===== config.mk =====
export PLATFORM = asap7
export DESIGN_NAME = spi_mem_loader
export DESIGN_NICKNAME = d
export VERILOG_FILES = /design/src/rtl/spi_mem_loader.sv
export SDC_FILE = /design/constraint.sdc
export NUM_CORES = 1
export LEC_CHECK = 0
export BUFFER_PORTS_ARGS = -buffer_cell BUFx2_ASAP7_75t_R
export CORE_UTILIZATION = 55
export CORNER = WC
export DETAILED_ROUTE_END_ITERATION = 6
export PLACE_DENSITY = 0.88
export SYNTH_ARGS = -nofsm -noshare
export SYNTH_HDL_FRONTEND = slang
export SYNTH_SLANG_ARGS = --single-unit

===== constraint.sdc =====
# times in ps, capacitances in fF
create_clock -name clk -period 1280 [get_ports clk]
set_input_delay 128 -clock clk [delete_from_list [all_inputs] [get_ports clk]]
set_output_delay 128 -clock clk [all_outputs]
set_load 10 [all_outputs]

===== src/rtl/spi_mem_loader.sv =====
// SPI slave front-end that loads the display frame memory.
// Oversamples SCLK/SS/MOSI in the clk domain, supports all four SPI modes,
// a configurable word width and an optional address-header word. Each
// completed data word becomes a one-cycle memory write at an auto-incrementing,
// wrapping address; MISO echoes the previously received word.
//
// Ports:
//   clk, rst     system clock, asynchronous active-high reset
//   spi_sclk     SPI clock (asynchronous)
//   spi_ss       SPI slave select, active low (asynchronous)
//   spi_mosi     SPI data in, MSB first
//   spi_miso     SPI data out, MSB first; 0 while SS is high
//   mem_we       one-cycle write strobe
//   mem_addr     write address, valid with mem_we
//   mem_wdata    write data, valid with mem_we
//   frame_done   one-cycle pulse when SS ends an active frame
//   word_count   data words written in the last frame (saturating)
//   err_partial  sticky: last frame ended mid-word; cleared at next frame start
module spi_mem_loader #(
  parameter int unsigned DATA_WIDTH  = 8,
  parameter int unsigned ADDR_WIDTH  = 10,
  parameter bit          CPOL        = 1'b0,
  parameter bit          CPHA        = 1'b0,
  parameter bit          ADDR_HEADER = 1'b0
) (
  input  logic                  clk,
  input  logic                  rst,
  input  logic                  spi_sclk,
  input  logic                  spi_ss,
  input  logic                  spi_mosi,
  output logic                  spi_miso,
  output logic                  mem_we,
  output logic [ADDR_WIDTH-1:0] mem_addr,
  output logic [DATA_WIDTH-1:0] mem_wdata,
  output logic                  frame_done,
  output logic [15:0]           word_count,
  output logic                  err_partial
);

  localparam int unsigned      CNT_W       = (DATA_WIDTH > 1) ? $clog2(DATA_WIDTH) : 1;
  localparam logic [CNT_W-1:0] LAST_BIT    = CNT_W'(DATA_WIDTH - 1);
  localparam bit               SAMPLE_RISE = (CPOL == CPHA);

  typedef enum logic [1:0] {
    WAIT_IDLE,
    IDLE,
    HEADER,
    DATA
  } state_t;

  state_t state, state_nxt;

  // Synchronisers; the third SCLK stage is the edge-detect reference
  logic [2:0] sclk_q;
  logic [1:0] ss_q;
  logic [1:0] mosi_q;

  logic sclk_s2, sclk_s3, ss_s, mosi_s;
  logic rise_c, fall_c, sample_c, shift_c;

  // Datapath state
  logic [DATA_WIDTH-1:0] shift_q;
  logic [DATA_WIDTH-1:0] miso_sr;
  logic [DATA_WIDTH-1:0] echo_q;
  logic [ADDR_WIDTH-1:0] addr_q;
  logic [CNT_W-1:0]      bit_cnt;
  logic [DATA_WIDTH-1:0] word_c;

  // FSM decisions
  logic active_c, last_c, start_c, hdr_load_c, wr_c, end_c, err_c;

  // Synchroniser chain; SCLK resets to its idle level so reset release
  // cannot fake an edge, SS resets low so WAIT_IDLE needs a real SS high
  always_ff @(posedge clk or posedge rst) begin
    if (rst) begin
      sclk_q <= {3{CPOL}};
      ss_q   <= 2'b00;
      mosi_q <= 2'b00;
    end else begin
      sclk_q <= {sclk_q[1:0], spi_sclk};
      ss_q   <= {ss_q[0], spi_ss};
      mosi_q <= {mosi_q[0], spi_mosi};
    end
  end

  assign sclk_s2  = sclk_q[1];
  assign sclk_s3  = sclk_q[2];
  assign ss_s     = ss_q[1];
  assign mosi_s   = mosi_q[1];
  assign rise_c   = sclk_s2 & ~sclk_s3;
  assign fall_c   = ~sclk_s2 & sclk_s3;
  assign sample_c = SAMPLE_RISE ? rise_c : fall_c;
  assign shift_c  = SAMPLE_RISE ? fall_c : rise_c;

  assign word_c   = {shift_q[DATA_WIDTH-2:0], mosi_s};
  assign active_c = (state == HEADER) || (state == DATA);
  assign last_c   = sample_c && (bit_cnt == LAST_BIT);

  // State register
  always_ff @(posedge clk or posedge rst) begin
    if (rst) begin
      state <= WAIT_IDLE;
    end else begin
      state <= state_nxt;
    end
  end

  // Next-state and control decode; an SS rise in the same cycle as the last
  // sample still completes the word before the frame closes
  always_comb begin
    state_nxt  = state;
    start_c    = 1'b0;
    hdr_load_c = 1'b0;
    wr_c       = 1'b0;
    end_c      = 1'b0;
    err_c      = 1'b0;
    case (state)
      WAIT_IDLE: begin
        if (ss_s) begin
          state_nxt = IDLE;
        end
      end
      IDLE: begin
        if (!ss_s) begin
          start_c   = 1'b1;
          state_nxt = ADDR_HEADER ? HEADER : DATA;
        end
      end
      HEADER: begin
        if (last_c) begin
          hdr_load_c = 1'b1;
          state_nxt  = DATA;
        end
        if (ss_s) begin
          end_c     = 1'b1;
          err_c     = !last_c && ((bit_cnt != '0) || sample_c);
          state_nxt = IDLE;
        end
      end
      DATA: begin
        wr_c = last_c;
        if (ss_s) begin
          end_c     = 1'b1;
          err_c     = !last_c && ((bit_cnt != '0) || sample_c);
          state_nxt = IDLE;
        end
      end
      default: begin
        state_nxt = WAIT_IDLE;
      end
    endcase
  end

  // Receive/transmit datapath and registered outputs
  always_ff @(posedge clk or posedge rst) begin
    if (rst) begin
      shift_q     <= '0;
      miso_sr     <= '0;
      echo_q      <= '0;
      addr_q      <= '0;
      bit_cnt     <= '0;
      spi_miso    <= 1'b0;
      mem_we      <= 1'b0;
      mem_addr    <= '0;
      mem_wdata   <= '0;
      frame_done  <= 1'b0;
      word_count  <= '0;
      err_partial <= 1'b0;
    end else begin
      mem_we     <= wr_c;
      frame_done <= end_c;
      if (start_c) begin
        err_partial <= 1'b0;
        bit_cnt     <= '0;
        word_count  <= '0;
        addr_q      <= '0;
        shift_q     <= '0;
        miso_sr     <= echo_q;
        // CPHA=0 hosts sample the first bit before any SCLK edge
        if (CPHA) begin
          spi_miso <= 1'b0;
        end else begin
          spi_miso <= echo_q[DATA_WIDTH-1];
        end
      end else if (active_c) begin
        if (sample_c) begin
          shift_q <= word_c;
          bit_cnt <= last_c ? '0 : bit_cnt + CNT_W'(1);
        end
        if (hdr_load_c) begin
          addr_q <= ADDR_WIDTH'(word_c);
        end
        if (wr_c) begin
          mem_addr  <= addr_q;
          mem_wdata <= word_c;
          addr_q    <= addr_q + ADDR_WIDTH'(1);
          echo_q    <= word_c;
          miso_sr   <= word_c;
          if (word_count != 16'hFFFF) begin
            word_count <= word_count + 16'd1;
          end
          if (!CPHA) begin
            spi_miso <= word_c[DATA_WIDTH-1];
          end
        end else if (shift_c && !ss_s) begin
          if (CPHA) begin
            // Leading edge presents the next bit
            spi_miso <= miso_sr[DATA_WIDTH-1];
            miso_sr  <= {miso_sr[DATA_WIDTH-2:0], 1'b0};
          end else if (bit_cnt != '0) begin
            // Trailing edge after a word's last bit must keep the reloaded MSB
            spi_miso <= miso_sr[DATA_WIDTH-2];
            miso_sr  <= {miso_sr[DATA_WIDTH-2:0], 1'b0};
          end
        end
        if (end_c) begin
          err_partial <= err_c;
          spi_miso    <= 1'b0;
        end
      end else begin
        spi_miso <= 1'b0;
      end
    end
  end

endmodule


==> impl_metrics.tcl <==
set metrics [dict create \
    grt_max_degree 47 \
    crit_path_max_incr_delay_ps 129 \
    root_buffer "BUFx2" \
    clock_path_buffers 2 \
    antennaDiodeCount 0 \
    syn_inst 415 \
    wl_m2_microns 387 \
    drc_errors 0 \
    yosys.area.top_type "DFFASRHQNx1" \
    dpl.hpwl_microns 763 \
    syn_area_per_cell_sq_um 0.139 \
    maxSlewHeadroom_pct 27.9 \
    grt_pass1_vias 3728 \
    swShare_pct 33.6 \
    hp-class "in2reg" \
    grt_pass1_wl_mm 1.77 \
    p_per_area_nw_per_um2 1170 \
    clock-sinks 74 \
    status "finished, final reports clean" \
    netlist_area_sq_um 57.9 \
    dp_slack_ps 567 \
    crit_buf_inv 4 \
    max_slew.worst_pin.slew_ps 231 \
    coreArea_sq_um 102 \
    ys_warn_count 1 \
    vdd_drop_max_v 0.000520 \
    initial_utilization_pct 56.7 \
    final_layout_size_suffix_gt1_share_pct 27.1 \
    ios 43 \
    crit_chain "BUFx2, INVx1, NAND2x1, INVx2, BUFx2, OA211x2, AO21x2" \
    internal_power_mw 0.0503 \
    slew_viol_final 0 \
    ys_top_cells_by_area "DFFASRHQNx1, OA21x2, INVx1" \
    crit_path_frequent_cell "BUFx2" \
    wl_m3_microns 552 \
    die_h_microns 12.3 \
    placed_cells_incl_taps 583 \
    cp-start-kind "register" \
    drt_iter0_drc 223 \
    die_w_microns 12.3 \
    routed_via_density 7.00 \
    nNetsFinal 525 \
    synth_cell_types 34 \
    p_switching_mw 0.0259 \
    grtUsageTotal_pct 9.06 \
    cts_made_buffers 9 \
    rows 37 \
    finalWeightedCongestion 0.551 \
    reg2reg_from "state[0]" \
    tns_ps 0 \
    rsz0062_at_grt "no" \
    path_class "reg2reg" \
    die-area_sq_um 150 \
    first_pass_iters 4 \
    cts_hold_buffers 0 \
    cap_viol_max_count 0 \
    final_cells 598 \
    seqPwrFrac_pct 47.3 \
    insertion_delay_ps 100 \
    crit_required_ps 1377 \
    totalWireLength_mm 1.08 \
    hold_violations 0 \
    crit_slowest_cell "NAND2x1" \
    power_frac_comb_pct 14.9 \
    vias 4186 \
    worstHoldPathCells 1 \
    fin_hold_ws_ps 21.3 \
    clock_power_share_pct 37.8 \
    fin_crit_ps 732 \
    synth-seq-cells 74 \
    p_leak_nw 690 \
    crit_fanout 29 \
    arrival_ps 830 \
    fmax_mhz 1370 \
    numPortBuffers 42 \
    finalSetupViolations 0 \
    synth_top_area_share_pct 48.5 \
    grt-ovfl-total 0 \
    timing.rr.end "word_count[4]" \
    cpLargestDelayFamily "buffers and inverters" \
    wl_m4_microns 113 \
    min_to "mosi_q[0]" \
    seq_area_frac_synth_pct 48.5 \
    r2r_slack_ps 548 \
    post_cts_resized 0 \
    htree_num_levels 3 \
    clk_pin_slew_ps 54 \
    clock_skew_ps 9.98 \
    setup_slack_ps 548 \
    cp-end-kind "register" \
    syn2layout_area_growth_pct 13.9 \
    r2r.worst_path.cells 7 \
    cts_tree "built" \
    cts_setup_buffers 0 \
    min_from "spi_mosi" \
    ant_nets 0 \
    post-route-period-util_pct 57.2 \
    wl_per_cell_microns 1.80 \
    power_mw 0.0768 \
]
==> worst reg2reg max path: cells and delay by family (launching register included) <==
kind / cells / stage delay [ps]
compound gates: 2 / 137
simple gates: 1 / 129
flops: 1 / 89
buf+inv: 4 / 374
==> flip-flops by register name, summed over array words and instances, names as in the netlist <==
signal,flops
word_count,16
addr_q,10
mem_addr,10
echo_q,8
miso_sr,7
shift_q,7
bit_cnt,3
sclk_q,3
mosi_q,2
ss_q,2
state,2
err_partial,1
frame_done,1
mem_we,1
spi_miso,1
==> logic make-up (layout without fill, tap and decap cells) <==
kind of cell / after synthesis / after routing / share of synthesized area, %
buffers and inverters: 103 / 139 / 9.50
AND/OR/NAND/NOR: 131 / 131 / 20.8
flip-flops: 74 / 74 / 48.5
other: 1 / 74 / 0.0756
XOR/XNOR: 2 / 2 / 0.554
AO/OA/AOI/OAI: 104 / 104 / 20.5
==> per-layer routing <==
metal / vias to the layer above / part of all wire, % / GRT usage, %
M7: - / 0 / 0
M6: 0 / 0 / 0
M5: 0 / 2.3 / 2.65
M4: 39 / 10 / 2.89
M3: 312 / 51 / 18.2
M2: 2302 / 36 / 20.8
M1: 1533 / - / -
==> worst max-delay path by stage <==
stage	from	end	slack, ps	depth (start not counted)
final	state[0]	word_count[4]	548	7
after global routing	state[0]	word_count[4]	523	7
after CTS	state[0]	word_count[4]	563	7
after detailed placement	state[0]	word_count[4]	567	7
after global placement	state[0]	word_count[5]	582	7
after floorplan	state[1]	echo_q[7]	800	7
==> layout by cell type (no fill, tap or decap), types with 3 or more instances in the layout <==
cell type | synthesis | layout
DFFASRHQNx1 | 74 | 74
TIEHIx1 | 1 | 74
INVx1 | 74 | 73
BUFx2 | 23 | 59
OR3x1 | 37 | 37
OA21x2 | 35 | 35
NAND2x1 | 24 | 24
OA211x2 | 16 | 16
AND3x1 | 16 | 16
AO21x1 | 16 | 16
NOR2x1 | 15 | 15
AND2x2 | 12 | 12
OAI22x1 | 12 | 12
OR4x1 | 11 | 11
AOI21x1 | 5 | 5
AND5x1 | 4 | 4
AO21x2 | 4 | 4
AND4x1 | 4 | 4
OAI21x1 | 4 | 4
AO221x1 | 4 | 4
OR2x2 | 3 | 3
NOR3x1 | 3 | 3
AO32x1 | 3 | 3
INVx3 | 0 | 3
==> through the flow <==
step                      util, %  cell area (sq um)
after global placement       63.3               64.6
after CTS                    64.6               65.9
final                        64.6               65.9
after detailed placement     63.3               64.6
after global routing         64.6               65.9
after floorplan                 -               61.0
==> cell type report <==
cell class | count | area (sq um)
Clock buffer | 13 | 1.15
Clock inverter | 2 | 0.146
Tap cell | 74 | 2.16
Inverter | 76 | 3.38
Multi-Input combinational cell | 237 | 24.3
Sequential cell | 74 | 28.1
Fill cell | 544 | 36.1
Timing Repair Buffer | 48 | 3.50
Tie cell | 74 | 3.24
==> cells in the mapped netlist <==
library cell	n
OA21x2	35
AND2x2	12
DFFASRHQNx1	74
AOI22x1	1
BUFx2	23
AO31x2	1
XOR2x2	1
AO21x2	4
NOR2x1	15
BUFx3	2
AND5x1	4
AND3x1	16
AOI211x1	2
OR4x2	1
OAI22x1	12
INVx2	2
OR4x1	11
TIEHIx1	1
AOI21x1	5
OR3x1	37
AO32x1	3
OR2x2	3
XNOR2x2	1
OA211x2	16
AO221x1	4
NAND2x1	24
AO21x1	16
OAI21x1	4
AND4x1	4
INVx1	74
AO222x2	1
OR3x2	1
BUFx6f	2
NOR3x1	3
==> power by group through the flow <==
stage / clock [mW] / sequential, mW / combinational, mW
after floorplan: 0 / 0.0372 / 0.0103
after global placement: 0 / 0.0374 / 0.0112
after detailed placement: 0 / 0.0374 / 0.0113
after CTS: 0.0292 / 0.0363 / 0.0114
after global routing: 0.0309 / 0.0364 / 0.0121
final: 0.0290 / 0.0363 / 0.0115
Power figures use the tool's default switching activity.
